This design was run with modified .lib files in place of the original ASAP7 PDK's. Gate delays, capacitances and power were changed (see the excerpt below), so these are not the results of the original ASAP7. The PDK's .lef, .gds and wire RC files are unchanged.

===== src/rtl/trail_writer.sv =====
// trail_writer: sole driver of the frameRAM write port; clears the buffer to background,
// then on each frame tick paints TRAIL_H rows of trail words for each live bike.
module trail_writer #(
    parameter logic [3:0] BG_COLOR = 4'h0,
    parameter int         TRAIL_H  = 2,
    parameter int         H_WORDS  = 320,
    parameter int         V_ROWS   = 480
) (
    input  logic        Clk,
    input  logic        Reset,
    input  logic        frame_clk,
    input  logic        clear_req,
    input  logic [9:0]  Blue_X,
    input  logic [9:0]  Blue_Y,
    input  logic [9:0]  Red_X,
    input  logic [9:0]  Red_Y,
    input  logic        Blue_alive,
    input  logic        Red_alive,
    input  logic [3:0]  Blue_color,
    input  logic [3:0]  Red_color,
    output logic [18:0] write_address,
    output logic [15:0] Data_Out,
    output logic        WE,
    output logic        busy,
    output logic        ready
);
    localparam int          SW        = $clog2(2 * TRAIL_H + 1);
    localparam logic [18:0] LAST      = 19'(H_WORDS * V_ROWS - 1);
    localparam logic [18:0] HWL       = 19'(H_WORDS);
    localparam logic [10:0] XMAX      = 11'(2 * H_WORDS);
    localparam logic [10:0] YMAX      = 11'(V_ROWS);
    localparam logic [SW-1:0] TH      = SW'(TRAIL_H);
    localparam logic [SW-1:0] LAST_SLOT = SW'(2 * TRAIL_H - 1);

    typedef enum logic [1:0] {CLEAR, IDLE, PAINT_B, PAINT_R} state_t;

    state_t        r_state, w_next;
    logic [18:0]   r_clr, w_clr_next;
    logic [SW-1:0] r_slot, w_slot_next;
    logic          r_s1, r_s2, r_s3;
    logic [9:0]    r_bx, r_by, r_rx, r_ry;
    logic          r_ba, r_ra;
    logic [3:0]    r_bc, r_rc;
    logic          w_tick, w_live, w_red, w_alive, w_ok, w_we, w_busy;
    logic [9:0]    w_x, w_y;
    logic [3:0]    w_color;
    logic [SW-1:0] w_row;
    logic [10:0]   w_yr;
    logic [18:0]   w_paddr, w_addr;
    logic [15:0]   w_data;

    assign w_tick = r_s2 & ~r_s3;
    // The first blue slot is issued at the tick edge itself, so it reads the live inputs.
    assign w_live  = r_state == IDLE;
    assign w_red   = r_state == PAINT_R;
    assign w_x     = w_live ? Blue_X     : (w_red ? r_rx : r_bx);
    assign w_y     = w_live ? Blue_Y     : (w_red ? r_ry : r_by);
    assign w_alive = w_live ? Blue_alive : (w_red ? r_ra : r_ba);
    assign w_color = w_live ? Blue_color : (w_red ? r_rc : r_bc);
    assign w_row   = w_red ? r_slot - TH : (w_live ? '0 : r_slot);
    assign w_yr    = {1'b0, w_y} + 11'(w_row);
    assign w_ok    = w_alive && ({1'b0, w_x} < XMAX) && (w_yr < YMAX);
    assign w_paddr = 19'(w_yr) * HWL + 19'(w_x[9:1]);

    always_comb begin
        w_next      = r_state;
        w_clr_next  = r_clr;
        w_slot_next = r_slot;
        w_we        = 1'b0;
        w_busy      = 1'b0;
        w_addr      = w_paddr;
        w_data      = {4'h0, w_color, 4'h0, w_color};
        if (clear_req || r_state == CLEAR) begin
            w_addr     = clear_req ? '0 : r_clr;
            w_data     = {4'h0, BG_COLOR, 4'h0, BG_COLOR};
            w_we       = 1'b1;
            w_busy     = 1'b1;
            w_clr_next = w_addr + 19'd1;
            w_next     = (w_addr == LAST) ? IDLE : CLEAR;
        end else if (r_state == IDLE) begin
            if (w_tick) begin
                w_we        = w_ok;
                w_busy      = 1'b1;
                w_slot_next = SW'(1);
                w_next      = (TRAIL_H > 1) ? PAINT_B : PAINT_R;
            end
        end else begin
            w_we        = w_ok;
            w_busy      = 1'b1;
            w_slot_next = r_slot + SW'(1);
            w_next      = (r_slot == LAST_SLOT) ? IDLE : (w_slot_next < TH) ? PAINT_B : PAINT_R;
        end
    end

    always_ff @(posedge Clk) begin
        if (!Reset) begin
            r_state       <= CLEAR;
            r_clr         <= '0;
            r_slot        <= '0;
            {r_s3, r_s2, r_s1} <= 3'b000;
            WE            <= 1'b0;
            write_address <= '0;
            Data_Out      <= '0;
            busy          <= 1'b0;
            ready         <= 1'b0;
        end else begin
            {r_s3, r_s2, r_s1} <= {r_s2, r_s1, frame_clk};
            r_state       <= w_next;
            r_clr         <= w_clr_next;
            r_slot        <= w_slot_next;
            WE            <= w_we;
            write_address <= w_addr;
            Data_Out      <= w_data;
            busy          <= w_busy;
            ready         <= (r_state != CLEAR) && !clear_req;
        end
    end

    always_ff @(posedge Clk) begin
        if (r_state == IDLE && w_tick && !clear_req) begin
            {r_bx, r_by, r_ba, r_bc} <= {Blue_X, Blue_Y, Blue_alive, Blue_color};
            {r_rx, r_ry, r_ra, r_rc} <= {Red_X, Red_Y, Red_alive, Red_color};
        end
    end
endmodule


===== config.mk =====
export PLATFORM = asap7
export DESIGN_NAME = trail_writer
export DESIGN_NICKNAME = d
export VERILOG_FILES = /design/src/rtl/trail_writer.sv
export SDC_FILE = /design/constraint.sdc
export NUM_CORES = 1
export LEC_CHECK = 0
export ABC_CLOCK_PERIOD_IN_PS = 990
export BC_NLDM_LIB_FILES = /design/modified/asap7sc7p5t_AO_RVT_FF_nldm_211120.lib /design/modified/asap7sc7p5t_INVBUF_RVT_FF_nldm_220122.lib /design/modified/asap7sc7p5t_OA_RVT_FF_nldm_211120.lib /design/modified/asap7sc7p5t_SIMPLE_RVT_FF_nldm_211120.lib /design/modified/asap7sc7p5t_SEQ_RVT_FF_nldm_220123.lib
export BUFFER_PORTS_ARGS = -buffer_cell BUFx2_ASAP7_75t_R
export CAP_MARGIN = 30
export CORE_AREA = 0.8 0.8 16.8 17
export CORNER = BC
export DETAILED_ROUTE_END_ITERATION = 7
export DIE_AREA = 0 0 17.6 17.8
export MAX_ROUTING_LAYER = M5
export SETUP_SLACK_MARGIN = 50.0
export SLEW_MARGIN = 30
export SYNTH_ARGS = -nofsm -noshare
export SYNTH_HDL_FRONTEND = slang
export SYNTH_SLANG_ARGS = --single-unit

===== constraint.sdc =====
# times in ps, capacitances in fF
create_clock -name Clk -period 990 [get_ports Clk]
set_input_delay 297 -clock Clk [delete_from_list [all_inputs] [get_ports Clk]]
set_output_delay 297 -clock Clk [all_outputs]
set_load 2 [all_outputs]

===== asap7_excerpts/config.mk =====
# From asap7/config.mk (excerpt)
# The design's config.mk overrides what is set with ?=.
export DONT_USE_CELLS          = *x1p*_ASAP7* *xp*_ASAP7*
export DONT_USE_CELLS          += SDF* ICG*
export IO_PLACER_H             ?= M4
export IO_PLACER_V             ?= M5
export MIN_ROUTING_LAYER       ?= M2
export MIN_CLK_ROUTING_LAYER   ?= M4
export MAX_ROUTING_LAYER       ?= M7

===== asap7_excerpts/tech.lef =====
# From asap7/lef/asap7_tech_1x_201209.lef (excerpt)
LAYER M2
  TYPE ROUTING ;
  DIRECTION HORIZONTAL ;
  WIDTH 0.018 ;
  PITCH 0.045 0.036 ;
END M2
LAYER M3
  TYPE ROUTING ;
  DIRECTION VERTICAL ;
  PITCH 0.036 ;
  WIDTH 0.018 ;
END M3
LAYER M4
  TYPE ROUTING ;
  DIRECTION HORIZONTAL ;
  PITCH 0.048 ;
  WIDTH 0.024 ;
END M4
LAYER M5
  TYPE ROUTING ;
  DIRECTION VERTICAL ;
  PITCH 0.048 ;
  WIDTH 0.024 ;
END M5
LAYER M6
  TYPE ROUTING ;
  DIRECTION HORIZONTAL ;
  PITCH 0.064 ;
  WIDTH 0.032 ;
END M6
LAYER M7
  TYPE ROUTING ;
  DIRECTION VERTICAL ;
  PITCH 0.064 ;
  WIDTH 0.032 ;
  TYPE ROUTING ;
  DIRECTION VERTICAL ;
END M7
# From asap7/lef/asap7sc7p5t_28_R_1x_220121a.lef (excerpt)
SITE asap7sc7p5t
  CLASS CORE ;
  SIZE 0.054 BY 0.270 ;
END asap7sc7p5t

===== asap7_excerpts/setRC.tcl =====
# From asap7/setRC.tcl (excerpt)
# kohm/um and fF/um, for estimates until the routed wires are extracted.
set_layer_rc -layer M2 -resistance 4.62311E-02 -capacitance 1.84542E-01
set_layer_rc -layer M3 -resistance 3.63251E-02 -capacitance 1.53955E-01
set_layer_rc -layer M4 -resistance 2.03083E-02 -capacitance 1.89434E-01
set_layer_rc -layer M5 -resistance 1.93005E-02 -capacitance 1.71593E-01
set_layer_rc -layer M6 -resistance 1.18619E-02 -capacitance 1.76146E-01
set_layer_rc -layer M7 -resistance 1.25311E-02 -capacitance 1.47030E-01
set_wire_rc -signal -resistance 3.23151E-02 -capacitance 1.73323E-01
set_wire_rc -clock -resistance 5.13971E-02 -capacitance 1.44549E-01

===== asap7_excerpts/modified/cells.lib =====
/* Modified .lib (not the original ASAP7 values) */
/* An excerpt, not the whole library; the values are the modified ones that the flow read. Cells:
   for some kinds of gate, the type with the most total area after synthesis of the first run. Some
   cells of the worst setup path after layout of the first run are included. Some of that path's
   arcs have their delay table, with only the index points near the path's slews and loads. Of an
   arc's conditions, only those that set its delay on the path are kept. The other tables are
   samples, cut to their first index points. Units and nominal conditions, the same in each file,
   are given once. Other cells, attributes and tables are omitted. */
/* /design/modified/asap7sc7p5t_AO_RVT_FF_nldm_211120.lib (modified) */
library (asap7sc7p5t_AO_RVT_FF_nldm_211120) {
  delay_model : table_lookup;
  capacitive_load_unit (1,ff);
  leakage_power_unit : "1pW";
  time_unit : "1ps";
  voltage_unit : "1V";
  nom_voltage : 0.77;
  lu_table_template (delay_template_7x7_x1) {
    variable_1 : input_net_transition;
    variable_2 : total_output_net_capacitance;
  }
  power_lut_template (power_template_7x7_x1) {
    variable_1 : input_transition_time;
    variable_2 : total_output_net_capacitance;
  }
  cell (AO21x1_ASAP7_75t_R) {
    area : 0.08748;
    leakage_power () {
      value : 113.181;
    }
    pin (Y) {
      direction : output;
      function : "(A1 * A2) + (B)";
      max_capacitance : 46.08;
      timing () {
        related_pin : "B";
        timing_sense : positive_unate;
        timing_type : combinational;
        when : "(!A1 * A2)";
        cell_fall (delay_template_7x7_x1) {
          index_1 ("10, 20");
          index_2 ("1.44, 2.88");
          values ( \
            "16.8226, 20.3013", \
            "18.764, 22.2637" \
          );
        }
      }
      internal_power () {
        related_pin : "B";
        when : "(!A1 * !A2)";
        rise_power (power_template_7x7_x1) {
          index_1 ("5, 10");
          index_2 ("0.72, 1.44");
          values ( \
            "0.159441, 0.166941", \
            "0.151785, 0.157957" \
          );
        }
      }
    }
    pin (A1) {
      direction : input;
      capacitance : 0.607608;
    }
    pin (A2) {
      direction : input;
      capacitance : 0.62149;
    }
    pin (B) {
      direction : input;
      capacitance : 0.621774;
    }
  }
}
/* /design/modified/asap7sc7p5t_INVBUF_RVT_FF_nldm_220122.lib (modified) */
library (asap7sc7p5t_INVBUF_RVT_FF_nldm_211120) {
  lu_table_template (delay_template_7x7_x1) {
    variable_1 : input_net_transition;
    variable_2 : total_output_net_capacitance;
  }
  cell (BUFx2_ASAP7_75t_R) {
    area : 0.0729;
    leakage_power () {
      value : 168.738;
    }
    pin (Y) {
      direction : output;
      function : "A";
      max_capacitance : 92.16;
      timing () {
        related_pin : "A";
        timing_sense : positive_unate;
        timing_type : combinational;
        cell_rise (delay_template_7x7_x1) {
          index_1 ("5, 10, 20");
          index_2 ("1.44, 2.88, 5.76");
          values ( \
            "18.7362, 22.1129, 28.1005", \
            "20.9875, 24.3556, 30.3468", \
            "24.9772, 28.3243, 34.3004" \
          );
        }
      }
    }
    pin (A) {
      direction : input;
      capacitance : 0.565501;
    }
  }
  cell (INVx1_ASAP7_75t_R) {
    area : 0.04374;
    leakage_power () {
      value : 41.0964;
    }
    pin (Y) {
      direction : output;
      function : "!A";
      max_capacitance : 46.08;
      timing () {
        related_pin : "A";
        timing_sense : negative_unate;
        timing_type : combinational;
        cell_fall (delay_template_7x7_x1) {
          index_1 ("40, 80");
          index_2 ("1.44, 2.88");
          values ( \
            "11.4547, 16.451", \
            "14.542, 21.1385" \
          );
        }
      }
    }
    pin (A) {
      direction : input;
      capacitance : 0.587996;
    }
  }
}
/* /design/modified/asap7sc7p5t_OA_RVT_FF_nldm_211120.lib (modified) */
library (asap7sc7p5t_OA_RVT_FF_nldm_211120) {
  lu_table_template (delay_template_7x7_x1) {
    variable_1 : input_net_transition;
    variable_2 : total_output_net_capacitance;
  }
  cell (OA211x2_ASAP7_75t_R) {
    area : 0.11664;
    leakage_power () {
      value : 192.273;
    }
    pin (Y) {
      direction : output;
      function : "(A1 * B * C) + (A2 * B * C)";
      max_capacitance : 92.16;
      timing () {
        related_pin : "B";
        timing_sense : positive_unate;
        timing_type : combinational;
        when : "(A1 * A2 * C)";
        cell_fall (delay_template_7x7_x1) {
          index_1 ("5, 10, 20, 40");
          index_2 ("1.44, 2.88");
          values ( \
            "25.8266, 28.7343", \
            "27.426, 30.3304", \
            "30.585, 33.4935", \
            "37.6147, 40.4906" \
          );
        }
      }
    }
    pin (A1) {
      direction : input;
      capacitance : 0.449168;
    }
    pin (A2) {
      direction : input;
      capacitance : 0.473448;
    }
    pin (B) {
      direction : input;
      capacitance : 0.362724;
    }
    pin (C) {
      direction : input;
      capacitance : 0.371227;
    }
  }
}
/* /design/modified/asap7sc7p5t_SIMPLE_RVT_FF_nldm_211120.lib (modified) */
library (asap7sc7p5t_SIMPLE_RVT_FF_nldm_250407) {
  lu_table_template (delay_template_7x7) {
    variable_1 : input_net_transition;
    variable_2 : total_output_net_capacitance;
  }
  power_lut_template (power_template_7x7) {
    variable_1 : input_transition_time;
    variable_2 : total_output_net_capacitance;
  }
  cell (AND2x2_ASAP7_75t_R) {
    area : 0.08748;
    cell_leakage_power : 138.912;
    leakage_power () {
      value : 138.912;
    }
    pin (Y) {
      direction : output;
      function : "(A * B)";
      max_capacitance : 92.16;
    }
    pin (A) {
      direction : input;
      capacitance : 0.401524;
    }
    pin (B) {
      direction : input;
      capacitance : 0.409678;
    }
  }
  cell (AND4x1_ASAP7_75t_R) {
    area : 0.10206;
    pin (Y) {
      direction : output;
      function : "(A * B * C * D)";
      max_capacitance : 46.08;
      timing () {
        related_pin : "D";
        timing_sense : positive_unate;
        timing_type : combinational;
        cell_rise (delay_template_7x7) {
          index_1 ("5, 10");
          index_2 ("0.72, 1.44");
          values ( \
            "21.1099, 23.9392", \
            "21.6948, 24.5216" \
          );
        }
      }
    }
    pin (A) {
      direction : input;
      capacitance : 0.466889;
    }
    pin (B) {
      direction : input;
      capacitance : 0.43584;
    }
    pin (C) {
      direction : input;
      capacitance : 0.434599;
    }
    pin (D) {
      direction : input;
      capacitance : 0.44734;
    }
  }
  cell (FAx1_ASAP7_75t_R) {
    area : 0.20412;
    cell_leakage_power : 159.973;
    leakage_power () {
      value : 159.973;
    }
    pin (CON) {
      direction : output;
      function : "(!A * !B) + (!A * !CI) + (!B * !CI)";
      max_capacitance : 46.08;
    }
    pin (SN) {
      direction : output;
      function : "(A * B * !CI) + (A * !B * CI) + (!A * B * CI) + (!A * !B * !CI)";
      max_capacitance : 46.08;
      timing () {
        related_pin : "A";
        timing_sense : positive_unate;
        timing_type : combinational;
        when : "(B * !CI)";
        cell_fall (delay_template_7x7) {
          index_1 ("10, 20");
          index_2 ("1.44, 2.88, 5.76, 11.52");
          values ( \
            "52.2467, 77.385, 127.317, 226.997", \
            "55.6066, 80.8314, 130.813, 230.637" \
          );
        }
      }
    }
    pin (A) {
      direction : input;
      capacitance : 1.57333;
    }
    pin (B) {
      direction : input;
      capacitance : 1.72632;
    }
    pin (CI) {
      direction : input;
      capacitance : 1.27149;
    }
  }
  cell (NAND2x1_ASAP7_75t_R) {
    area : 0.08748;
    cell_leakage_power : 127.79;
    leakage_power () {
      value : 127.79;
    }
    pin (Y) {
      direction : output;
      function : "(!A) + (!B)";
      max_capacitance : 46.08;
    }
    pin (A) {
      direction : input;
      capacitance : 0.992662;
    }
    pin (B) {
      direction : input;
      capacitance : 0.994106;
    }
  }
  cell (NAND2x2_ASAP7_75t_R) {
    area : 0.1458;
    pin (Y) {
      direction : output;
      function : "(!A) + (!B)";
      max_capacitance : 92.16;
      timing () {
        related_pin : "A";
        timing_sense : negative_unate;
        timing_type : combinational;
        cell_rise (delay_template_7x7) {
          index_1 ("10, 20");
          index_2 ("1.44, 2.88, 5.76");
          values ( \
            "10.0965, 12.2888, 16.5455", \
            "13.2032, 15.8273, 20.2683" \
          );
        }
      }
    }
    pin (A) {
      direction : input;
      capacitance : 1.93116;
    }
    pin (B) {
      direction : input;
      capacitance : 2.04402;
    }
  }
  cell (NOR2x1_ASAP7_75t_R) {
    area : 0.08748;
    cell_leakage_power : 59.176;
    leakage_power () {
      value : 59.176;
    }
    pin (Y) {
      direction : output;
      function : "(!A * !B)";
      max_capacitance : 46.08;
      timing () {
        related_pin : "A";
        timing_sense : negative_unate;
        timing_type : combinational;
        cell_rise (delay_template_7x7) {
          index_1 ("5, 10, 20");
          index_2 ("0.72, 1.44, 2.88");
          values ( \
            "5.83477, 7.45926, 10.6366", \
            "6.88282, 8.55916, 11.7524", \
            "8.23304, 10.2317, 13.7799" \
          );
        }
      }
      internal_power () {
        related_pin : "B";
        rise_power (power_template_7x7) {
          index_1 ("5, 10");
          index_2 ("0.72, 1.44, 2.88");
          values ( \
            "0.932443, 0.953992, 0.971323", \
            "0.908485, 0.926355, 0.949906" \
          );
        }
      }
    }
    pin (A) {
      direction : input;
      capacitance : 0.795291;
    }
    pin (B) {
      direction : input;
      capacitance : 0.806059;
    }
  }
  cell (OR2x2_ASAP7_75t_R) {
    area : 0.08748;
    pin (Y) {
      direction : output;
      function : "(A) + (B)";
      max_capacitance : 92.16;
      timing () {
        related_pin : "B";
        timing_sense : positive_unate;
        timing_type : combinational;
        cell_rise (delay_template_7x7) {
          index_1 ("10, 20, 40");
          index_2 ("1.44, 2.88");
          values ( \
            "13.5387, 15.6497", \
            "16.0374, 18.146", \
            "19.5149, 21.6804" \
          );
        }
      }
    }
    pin (A) {
      direction : input;
      capacitance : 0.562637;
    }
    pin (B) {
      direction : input;
      capacitance : 0.560601;
    }
  }
  cell (OR3x1_ASAP7_75t_R) {
    area : 0.08748;
    cell_leakage_power : 113.578;
    leakage_power () {
      value : 113.578;
    }
    pin (Y) {
      direction : output;
      function : "(A) + (B) + (C)";
      max_capacitance : 46.08;
    }
    pin (A) {
      direction : input;
      capacitance : 0.640621;
    }
    pin (B) {
      direction : input;
      capacitance : 0.600923;
    }
    pin (C) {
      direction : input;
      capacitance : 0.633343;
    }
  }
  cell (TIELOx1_ASAP7_75t_R) {
    area : 0.04374;
    cell_leakage_power : 1.58422;
    leakage_power () {
      value : 1.58422;
    }
    pin (L) {
      direction : output;
      function : "0";
    }
  }
  cell (XNOR2x2_ASAP7_75t_R) {
    area : 0.16038;
    cell_leakage_power : 302.555;
    leakage_power () {
      value : 302.555;
    }
    pin (Y) {
      direction : output;
      function : "(A * B) + (!A * !B)";
      max_capacitance : 92.16;
      timing () {
        related_pin : "A";
        timing_sense : positive_unate;
        timing_type : combinational;
        when : "B";
        cell_fall (delay_template_7x7) {
          index_1 ("80, 160, 320");
          index_2 ("1.44, 2.88");
          values ( \
            "36.6863, 39.8462", \
            "46.5257, 49.9225", \
            "61.4926, 65.2481" \
          );
        }
      }
    }
    pin (A) {
      direction : input;
      capacitance : 0.930726;
    }
    pin (B) {
      direction : input;
      capacitance : 0.872332;
    }
  }
}
/* /design/modified/asap7sc7p5t_SEQ_RVT_FF_nldm_220123.lib (modified) */
library (asap7sc7p5t_SEQ_RVT_FF_nldm_220123) {
  lu_table_template (delay_template_7x7) {
    variable_1 : input_net_transition;
    variable_2 : total_output_net_capacitance;
  }
  power_lut_template (passive_power_template_7x1) {
    variable_1 : input_transition_time;
  }
  cell (DFFHQNx1_ASAP7_75t_R) {
    area : 0.2916;
    leakage_power () {
      value : 153.712;
    }
    pin (QN) {
      direction : output;
      function : "IQN";
      max_capacitance : 46.08;
      timing () {
        related_pin : "CLK";
        timing_sense : non_unate;
        timing_type : rising_edge;
        cell_rise (delay_template_7x7) {
          index_1 ("5, 10");
          index_2 ("0.72, 1.44");
          values ( \
            "37.4679, 41.1657", \
            "39.2139, 42.8674" \
          );
        }
      }
    }
    pin (CLK) {
      direction : input;
      capacitance : 0.381067;
      internal_power () {
        when : "(!D * !QN)";
        fall_power (passive_power_template_7x1) {
          index_1 ("5, 10, 20");
          values ( \
            "0.905123, 0.897817, 0.891314" \
          );
        }
      }
    }
    pin (D) {
      direction : input;
      capacitance : 0.453585;
    }
    ff (IQN,IQNN) {
      clocked_on : "CLK";
      next_state : "!D";
    }
  }
}

Results with the modified .lib:
The excerpt's cells in the synthesized netlist of the first run
{ "synth_cells_by_type": {"columns": ["cell_type", "count", "area_um2"], "rows": [
  ["DFFHQNx1", 101, 29.452],
  ["AO21x1", 77, 6.736],
  ["NOR2x1", 71, 6.211],
  ["XNOR2x2", 26, 4.170],
  ["NAND2x1", 47, 4.112],
  ["BUFx2", 46, 3.353],
  ["OA211x2", 26, 3.033],
  ["INVx1", 56, 2.449],
  ["OR3x1", 27, 2.362],
  ["AND2x2", 24, 2.100],
  ["OR2x2", 15, 1.312],
  ["FAx1", 5, 1.021],
  ["AND4x1", 9, 0.919],
  ["NAND2x2", 2, 0.292],
  ["TIELOx1", 1, 0.044],
  ["types not in the excerpt (27)", 157, 20.397],
  ["all cells", 690, 87.961]
]} }

Worst setup path after layout of the first run, arc by arc
Loads are pin plus wire capacitance. Wire resistance can move a delay away from a plain table lookup.
{ "layout_launch": {"kind": "input to register", "port_arrival_ps": 297.0} }
{ "layout_path_arcs": {"columns": ["cell_type", "pins", "edge_in_out", "input_wire_delay_ps", "input_slew_ps", "fanout", "load_fF", "arc_delay_ps"], "rows": [
  ["BUFx2", "A -> Y", "rise -> rise", 0.1, 0.2, 3, 2.99, 20.1],
  ["NAND2x1", "B -> Y", "rise -> fall", 0.3, 17.7, 1, 0.40, 6.7],
  ["OA211x2", "B -> Y", "fall -> fall", 0.0, 11.4, 1, 0.68, 26.3],
  ["AO21x1", "B -> Y", "fall -> fall", 0.1, 12.1, 1, 1.75, 17.9],
  ["FAx1", "A -> SN", "fall -> fall", 0.1, 13.5, 6, 4.80, 110.1],
  ["XNOR2x2", "A -> Y", "fall -> fall", 0.8, 136.4, 2, 1.57, 43.9],
  ["OR3x1", "C -> Y", "fall -> fall", 0.2, 13.0, 1, 1.41, 21.2],
  ["FAx1", "CI -> CON", "fall -> rise", 0.1, 11.1, 2, 2.08, 31.5],
  ["INVx1", "A -> Y", "rise -> fall", 0.1, 57.1, 3, 2.40, 16.5],
  ["OR3x1", "A -> Y", "fall -> fall", 0.1, 21.5, 1, 0.54, 19.6],
  ["AO32x1", "A3 -> Y", "fall -> fall", 0.0, 7.0, 3, 3.18, 27.0],
  ["AOI221x1", "B1 -> Y", "fall -> rise", 0.4, 19.2, 1, 0.66, 11.2],
  ["OR3x2", "B -> Y", "rise -> rise", 0.1, 14.1, 4, 3.62, 16.0],
  ["MAJx2", "C -> Y", "rise -> rise", 0.4, 12.6, 1, 0.63, 24.2],
  ["OR2x2", "B -> Y", "rise -> rise", 0.0, 10.8, 1, 0.51, 12.4],
  ["AND4x1", "D -> Y", "rise -> rise", 0.0, 4.9, 1, 1.31, 23.4],
  ["FAx1", "CI -> SN", "rise -> fall", 0.1, 13.6, 3, 2.69, 74.5],
  ["OR4x1", "A -> Y", "fall -> fall", 0.2, 79.3, 1, 2.00, 38.0],
  ["NAND2x2", "A -> Y", "fall -> rise", 0.2, 16.1, 1, 0.50, 10.4]
]} }
{ "layout_path_end": {"t_arrival_ps": 851.1, "t_required_ps": 1052.1, "path_slack_ps": 201.0} }

Results with the modified .lib:
==> impl_metrics.py, run 1 <==
metrics = {
    "sta": {
        "clock_skew_ps": 5.66,
        "fin_ws_ps": 201,
        "worstMarginPinSlew_ps": 206,
        "min_period_ps": 789,
        "report.final.slew_viol_count": 0,
        "fin_crit_sh_pct": 79.7,
        "slew_headroom_pct": 35.7,
        "tns_ps": 0,
        "fmax_mhz": 1270,
        "final-setup-viol-count": 0,
        "rsz0062_at_grt": "false",
        "hold_viol": 0,
    },
    "synth": {
        "synth_cell_types": 42,
        "synth_top_area_cell": "DFFHQNx1",
        "synthTopCellsByCount": "DFFHQNx1, AO21x1, NOR2x1",
        "synth_ff_type": "DFFHQNx1",
        "postSynth.asyncResetShare_pct": 0,
        "ys_seq_area_share_pct": 33.5,
        "synth_area_leaders": "DFFHQNx1, AO21x1, NOR2x1",
        "synth-compound-area-share_pct": 23.9,
        "ys_seq_elements": 101,
        "synth_warnings": 1,
        "syn_area_um2": 88.0,
        "avgSynthCellArea_um2": 0.127,
        "synth_most_common_cell": "DFFHQNx1",
        "synth_fa_ha_area_share_pct": 1.76,
        "synth_comb_area_leader": "simple AND/OR/NAND/NOR gates",
        "synth-xor-area-share_pct": 7.71,
        "synthCells": 690,
        "synth_top_area_share_pct": 33.5,
        "synth_simple_gate_area_share_pct": 25.5,
    },
    "route": {
        "vias": 5697,
        "drtIter0Drc": 124,
        "drtPass1Iterations": 4,
        "via_per_inst": 6.62,
        "remaining_drc_errors": 0,
        "wire_per_inst_um": 1.84,
        "postRouteAntennaNets": 0,
        "wirelength_um": 1580,
    },
    "critical_path": {
        "worstPathMaxFanout": 6,
        "arrival_ps": 851,
        "path_class": "input pin to flop",
        "crit_path_frequent_cell": "FAx1",
        "max_stage_delay_ps": 110,
        "crit_chain": "BUFx2 -> NAND2x1 -> OA211x2 -> AO21x1 -> FAx1 -> XNOR2x2 -> OR3x1 -> FAx1 -> INVx1 -> OR3x1 -> AO32x1 -> AOI221x1 -> OR3x2 -> MAJx2 -> OR2x2 -> AND4x1 -> FAx1 -> OR4x1 -> NAND2x2",
        "cp_slowest_cell": "FAx1",
        "worst_ep_required_time_ps": 1052,
        "cp-end-kind": "flop",
        "start_kind": "input pin",
    },
    "power": {
        "power_density_mw_per_mm2": 3700,
        "power.total_uw": 353,
        "peakVddDrop_v": 0.00112,
        "p_leak_uw": 0.0918,
    },
    "min_path": {
        "holdCritPathClass": "flop to flop",
    },
    "place": {
        "place_ws_ps": 120,
        "dp.cells": 845,
        "gp_congestion": 0.581,
        "place_area_um2": 93.7,
        "hpwlAfterDp_um": 1180,
        "portBuffers": 81,
    },
    "clock_tree": {
        "root_buffer": "BUFx4",
        "htree_levels": 3,
        "cts_sinks": 101,
        "clk_latency_ps": 74,
        "postCtsSetupBuffers": 0,
        "cts.repair.resized": 0,
        "ctsHoldBuffers": 0,
        "cts_tree": "done",
        "cts_buffers": 9,
        "clock_path_buffers": 2,
        "cts.clk_slew.worst_paths_ps": 28,
    },
    "floorplan": {
        "dieWidth_um": 17.6,
        "die_y_um": 17.8,
        "io_pins": 92,
        "design.core.area_um2": 255,
        "die-area_um2": 313,
        "rows": 59,
        "start_util_pct": 34.5,
    },
    "cells_and_area": {
        "synthToLayoutAreaGrowth_pct": 8.45,
        "instances_no_fill": 860,
        "postLayoutCellArea_um2": 95.4,
        "antenna_cells": 0,
        "filler_cell_count": 1321,
        "final_nets": 797,
        "drive_above_1_share_pct": 33.2,
    },
    "grt": {
        "gr-total-overflow": 0,
        "grt_pass1_vias": 5317,
        "grt_pass1_wl_um": 2540,
        "grt_max_degree": 70,
        "grt_use_total_pct": 8.10,
    },
    "job": {
        "maxCapViolations": 0,
    },
    "outcome": {
        "status": "complete, no violations",
    },
}
[cells by family (layout without fill, tap and decap cells)]
logic type / Yosys count / in the layout
XOR/XNOR: 42 / 42
adder cells (fa/ha/maj): 9 / 9
other: 1 / 8
flip-flops: 101 / 101
AO/OA/AOI/OAI: 184 / 184
buffers and inverters: 110 / 155
AND/OR/NAND/NOR: 243 / 243
[power breakdown]
group          internal (uW)  switching, uW  total [uW]
sequential               194           2.50         197
combinational           40.7           26.4        67.2
clock                   45.4           43.8        89.3
total                    281           72.7         353
[critical path: cells and delay by family]
kind	cells	cell delay, ps
adder cells (fa/ha/maj)	4	240
AO/OA/AOI/OAI	4	82
buffers and inverters	2	37
AND/OR/NAND/NOR	8	148
XOR/XNOR	1	44
[worst paths after layout]
path / to / cells past startpoint / startpoint / slack (ps)
max: write_address[18] / 19 / Blue_Y[1] / 201
min: r_s2 / 1 / r_s1 / 35
max reg2reg: write_address[18] / 18 / r_state[0] / 235
min reg2reg: r_s2 / 1 / r_s1 / 35
[cells in the final DEF, fill, tap and decap left out, drive strengths merged, types with 23 or more instances in the layout]
master	Yosys	final
BUF	54	95
AO21	77	77
DFFHQN	101	101
INV	56	59
XNOR2	29	29
OR3	30	30
AND2	25	25
OA211	26	26
NAND2	49	49
NOR2	72	72
AND3	23	23
[registers in the layout, indices dropped and copies added (netlist names), 2 cells and up]
signal,count
r_rx,9
r_bc,4
r_clr,19
Data_Out,4
r_rc,4
write_address,19
r_slot,3
r_state,2
r_bx,9
r_ry,10
r_by,10
[cell type report]
cell class	instances	area (um^2)	share of cell area, %
Inverter	56	2.45	2.57
Tie cell	8	0.350	0.367
Clock buffer	11	1.15	1.21
Multi-Input combinational cell	478	51.8	54.3
Clock inverter	4	0.554	0.581
Sequential cell	101	29.5	30.9
Timing Repair Buffer	84	6.23	6.53
Tap cell	118	3.44	3.61
[metrics by stage]
stage	utilization (%)	hold slack, ps
finish	37.5	35.5
global placement	36.8	33.7
floorplan	-	32.5
CTS	37.5	35.1
global route	37.5	37.6
detailed placement	36.8	33.3
[routing by layer]
layer	GRT usage, %	routed length (um)	vias up
M1	-	-	2419
M2	16.0	740	3007
M3	10.9	685	219
M4	2.25	110	52
M5	1.62	43	0
M6	-	0	0
M7	-	0	-
(Power assumes the default switching activity.)
==> run 2: changes to the inputs <==
Settings changed: ABC_CLOCK_PERIOD_IN_PS 990 to 718.
Clock period 990 ps to 718 ps, I/O delays scaled along.
Results with the modified .lib:
==> run 2 against run 1 <==
Against the previous run: critical path depth rose by 2; hold slack lost 0.72 ps; clock skew shrank 1.1 ps; power is 42% higher; largest cell class unchanged; via count rose by 2.2%; register-to-register slack lost 130 ps; utilization is 0.94 points higher; clock power grew 46%; sequential cell count stayed put; combinational power is 46% higher; routed wire length increased by 2.7%; critical path type unchanged.
==> impl_metrics.py, run 2 (synthesis gave the netlist of run 1 again) <==
metrics = {
    "clock_tree": {
        "clock_path_buffers": 2,
        "postCtsSetupBuffers": 0,
        "htree_levels": 3,
        "cts_tree": "done",
        "clk_latency_ps": 76,
        "root_buffer": "BUFx4",
        "cts_buffers": 9,
        "cts_sinks": 101,
        "cts.clk_slew.worst_paths_ps": 31,
    },
    "outcome": {
        "status": "complete, no violations",
    },
    "critical_path": {
        "worstPathMaxFanout": 6,
        "crit_chain": "BUFx2 -> BUFx3 -> OA31x2 -> AO31x2 -> MAJx2 -> XOR2x2 -> XNOR2x2 -> OR3x1 -> FAx1 -> BUFx3 -> NAND3x1 -> AO32x1 -> AOI221x1 -> OR3x2 -> MAJx2 -> OR2x2 -> AND4x1 -> FAx1 -> BUFx3 -> OR3x1 -> AO31x2",
        "max_stage_delay_ps": 54,
        "arrival_ps": 724,
        "r2r_start": "r_state[0]",
        "worst-path-buf-inv": 4,
        "start_kind": "input pin",
        "path_class": "input pin to flop",
        "cp_top_family": "adder cells",
        "cp_slowest_cell": "FAx1",
        "crit_path_frequent_cell": "BUFx3",
        "startpoint": "Blue_Y[1]",
        "cp-end-kind": "flop",
        "worst_ep_required_time_ps": 795,
    },
    "power": {
        "power_density_mw_per_mm2": 5120,
        "power.total_uw": 500,
        "peakVddDrop_v": 0.00127,
        "p_leak_uw": 0.0964,
    },
    "floorplan": {
        "dieWidth_um": 17.6,
        "rows": 59,
        "io_pins": 92,
        "design.core.area_um2": 255,
        "start_util_pct": 34.5,
        "die_y_um": 17.8,
        "die-area_um2": 313,
    },
    "route": {
        "via_per_inst": 6.61,
        "drtIter0Drc": 142,
        "postRouteAntennaNets": 0,
        "vias": 5822,
        "wire_per_inst_um": 1.84,
        "drtPass1Iterations": 4,
        "wirelength_um": 1620,
        "remaining_drc_errors": 0,
    },
    "grt": {
        "grt_pass1_wl_um": 2650,
        "grt_use_total_pct": 8.46,
        "gr-total-overflow": 0,
        "grt_max_degree": 60,
        "grt_pass1_vias": 5425,
    },
    "sta": {
        "worstMarginPinSlew_ps": 177,
        "fin_crit_sh_pct": 90.2,
        "rsz0062_at_grt": "false",
        "fmax_mhz": 1540,
        "min_period_ps": 647,
        "report.final.slew_viol_count": 0,
        "slew_headroom_pct": 44.8,
        "clock_skew_ps": 4.60,
        "whs_ps": 34.7,
        "fin_ws_ps": 70.7,
        "final-setup-viol-count": 0,
        "hold_viol": 0,
    },
    "place": {
        "hpwlAfterDp_um": 1230,
        "gp_congestion": 0.588,
        "place_ws_ps": -12.4,
        "portBuffers": 81,
        "place_area_um2": 95.5,
    },
    "cells_and_area": {
        "drive_above_1_share_pct": 35.4,
        "postLayoutCellArea_um2": 97.8,
        "synthToLayoutAreaGrowth_pct": 11.2,
        "final_common_cell": "DFFHQNx1",
        "antenna_cells": 0,
        "reg.largest.list": "r_clr (19), write_address (19)",
        "filler_cell_count": 1326,
        "layout_common_cells": "DFFHQNx1, BUFx2, AO21x1",
        "final_nets": 817,
    },
    "min_path": {
        "holdCritPathClass": "flop to flop",
        "hold_path_startpoint": "r_s1",
    },
    "job": {
        "maxCapViolations": 0,
    },
}
[run 2: changes by cell type in the layout (fill, tap and decap cells not counted), sizes merged]
cell | before | now
BUF | 95 | 113
INV | 59 | 60
CKINVDC | 1 | 3
[run 2: layout make-up]
cell class / instances / area (um^2) / share of cell area, %
flip-flops and latches: 101 / 29.5 / 30.1
clock buffers: 9 / 0.919 / 0.939
clock inverters: 7 / 1.36 / 1.39
tie cells: 8 / 0.350 / 0.358
multi-input cells: 478 / 51.8 / 53.0
well taps: 118 / 3.44 / 3.52
repair buffers: 104 / 7.98 / 8.15
inverters: 56 / 2.46 / 2.52
[run 2: through the flow]
stage	utilization, %	TNS, ps	instances
after global routing	38.4	0	881
after CTS	38.4	0	881
final	38.4	0	881
after global placement	37.5	-10.7	865
after floorplan	-	-4.34	697
after detailed placement	37.5	-12.4	865
[run 2: what timing repair did]
action,4_1_cts,5_1_grt
hold buffers,0,0
endpoints found under the setup margin,0,1
gates resized for setup,0,1
[run 2: power by group]
part	total, uW	leakage, uW	internal [uW]	switching, uW
sequential	272	0.0153	268	3.49
combinational	98.1	0.0791	60.9	37.1
clock	130	0.00212	58.9	71.4
total	500	0.0964	388	112
[run 2: path summary, 6_finish.rpt]
check | endpoint | cells after the start | slack, ps
min | r_s2 | 1 | 35
max | write_address[17] | 21 | 71
min reg2reg | r_s2 | 1 | 35
max reg2reg | write_address[17] | 21 | 100
[run 2: metal layers]
layer  routed length, um  track usage (%)  vias to the layer above
M4                   101             1.88                       48
M5                    45             1.78                        0
M3                   713             11.3                      216
M2                   762             17.2                     3099
M1                     -                -                     2459
M7                     0                -                        -
M6                     0                -                        0
==> run 3: changes to the inputs <==
==> constraint.sdc (replaced) <==
# times in ps, capacitances in fF
create_clock -name Clk -period 718 [get_ports Clk]
set_input_delay 143.6 -clock Clk [delete_from_list [all_inputs] [get_ports Clk]]
set_output_delay 143.6 -clock Clk [all_outputs]
set_load 2 [all_outputs]
Results with the modified .lib:
==> run 3 against run 2 <==
Against the previous run: die area did not move; critical endpoint is now write_address[18]; sequential cell count did not move; worst setup slack improved by 11 ps; highest routed layer unchanged; routed wire length fell by 2.8%; clock power fell by 4%.
==> impl_metrics.py, run 3 (synthesis gave the netlist of run 1 again) <==
metrics = {
    "floorplan": {
        "die_y_um": 17.8,
        "dieWidth_um": 17.6,
        "io_pins": 92,
        "die-area_um2": 313,
        "design.core.area_um2": 255,
        "start_util_pct": 34.5,
        "rows": 59,
    },
    "place": {
        "gp_congestion": 0.612,
        "hpwlAfterDp_um": 1200,
        "place_area_um2": 94.7,
        "portBuffers": 81,
    },
    "clock_tree": {
        "cts.repair.resized": 0,
        "cts_buffers": 9,
        "cts_tree": "done",
        "htree_levels": 3,
        "cts_sinks": 101,
        "clk_latency_ps": 75,
        "cts.clk_slew.worst_paths_ps": 29,
        "clock_path_buffers": 2,
        "root_buffer": "BUFx4",
    },
    "power": {
        "power_density_mw_per_mm2": 5050,
        "power.switching_uw": 105,
        "power_frac_comb_pct": 19.0,
        "p_sw_share_pct": 21.4,
        "power_frac_seq_pct": 55.5,
        "peakVddDrop_v": 0.00158,
        "p_leak_uw": 0.0953,
        "pwr-share-clk_pct": 25.5,
        "internal_power_uw": 385,
    },
    "critical_path": {
        "worst_ep_required_time_ps": 781,
        "cp-end-kind": "flop",
        "worstPathMaxFanout": 26,
        "start_kind": "flop",
        "arrival_ps": 700,
        "path_class": "flop to flop",
    },
    "route": {
        "wirelength_um": 1580,
        "postRouteAntennaNets": 0,
        "remaining_drc_errors": 0,
        "via_per_inst": 6.65,
        "wire_per_inst_um": 1.81,
        "drtIter0Drc": 174,
        "vias": 5780,
        "drtPass1Iterations": 4,
    },
    "grt": {
        "m3_usage_pct": 11.1,
        "grt_use_total_pct": 7.93,
        "grt_pass1_wl_um": 2510,
        "gr-total-overflow": 0,
        "grt_pass1_vias": 5422,
        "grt_max_degree": 30,
        "gr-usage-m4_pct": 1.97,
        "busiest_layer": "M2",
        "m2_usage_pct": 15.3,
    },
    "sta": {
        "fin_crit_sh_pct": 88.7,
        "worstMarginPinSlew_ps": 117,
        "tns_ps": 0,
        "final-setup-viol-count": 0,
        "hold_viol": 0,
        "slew_headroom_pct": 63.5,
        "report.final.slew_viol_count": 0,
        "clock_skew_ps": 6.05,
        "fmax_mhz": 1570,
        "min_period_ps": 637,
        "rsz0062_at_grt": "false",
    },
    "outcome": {
        "status": "complete, no violations",
    },
    "cells_and_area": {
        "synthToLayoutAreaGrowth_pct": 10.1,
        "final_nets": 805,
        "drive_above_1_share_pct": 34.1,
        "filler_cell_count": 1266,
        "final_common_cell": "DFFHQNx1",
        "antenna_cells": 0,
        "postLayoutCellArea_um2": 96.9,
        "layout_common_cells": "DFFHQNx1, BUFx2, AO21x1",
        "reg.largest.list": "r_clr (19), write_address (19)",
    },
    "min_path": {
        "holdCritPathClass": "flop to flop",
    },
    "job": {
        "maxCapViolations": 0,
    },
}
run 3: final timing paths:
path,startpoint,to,slack (ps),cells after the start
worst max register to register,r_state[0],write_address[18],81,21
worst max-delay path,r_state[0],write_address[18],81,21
worst min register to register,r_s1,r_s2,34,1
worst min-delay path,r_s1,r_s2,34,1
run 3: cell type report:
cell class	count	area (um^2)	area share (%)
Tie cell	8	0.350	0.361
Timing Repair Buffer	92	7.39	7.63
Clock buffer	10	1.04	1.07
Tap cell	118	3.44	3.55
Sequential cell	101	29.5	30.4
Inverter	56	2.45	2.53
Clock inverter	6	0.962	0.993
Multi-Input combinational cell	478	51.8	53.4
run 3: metrics by stage:
step                      util (%)  total power, uW  hold WS [ps]  setup WS [ps]  cells
after floorplan                  -              361          32.5           45.2    697
after global placement        36.9              375          33.0           13.4    849
after detailed placement      37.2              375          33.0           10.7    851
after CTS                     38.0              492          34.4           61.8    867
after global routing          38.0              503          35.7           58.1    869
final                         38.0              490          34.3           81.4    869
run 3: critical path: stages (launching register included):
cell and delay (ps):
DFFHQNx1 77, BUFx6f 52, NAND2x1 17, OA31x2 31
MAJx2 35, BUFx3 35, NAND2x1 21, NAND2x1 25
XNOR2x2 35, FAx1 32, INVx1 16, OR3x1 20
AO32x1 26, AOI221x1 11, OR3x2 17, MAJx2 24
OR2x2 12, AND4x1 22, FAx1 41, BUFx3 31
OR4x1 29, NAND2x2 8
run 3: power by group through the flow:
stage / clock network (uW) / registers [uW] / logic (uW)
finish: 125 / 272 / 93.1
global route: 134 / 272 / 97.1
CTS: 128 / 272 / 93.0
detailed placement: 0 / 282 / 92.9
global placement: 0 / 282 / 92.6
floorplan: 0 / 282 / 79.6
run 3: what timing repair did:
action,in CTS,in global routing
hold buffers,0,0
setup buffers,0,2
endpoints found under the setup margin,0,2
run 3: per-layer routing:
layer  routed length (um)  vias to the layer above
M1                      -                     2437
M4                     97                       49
M3                    699                      215
M2                    737                     3079
M5                     42                        0
M6                      0                        0
M7                      0                        -
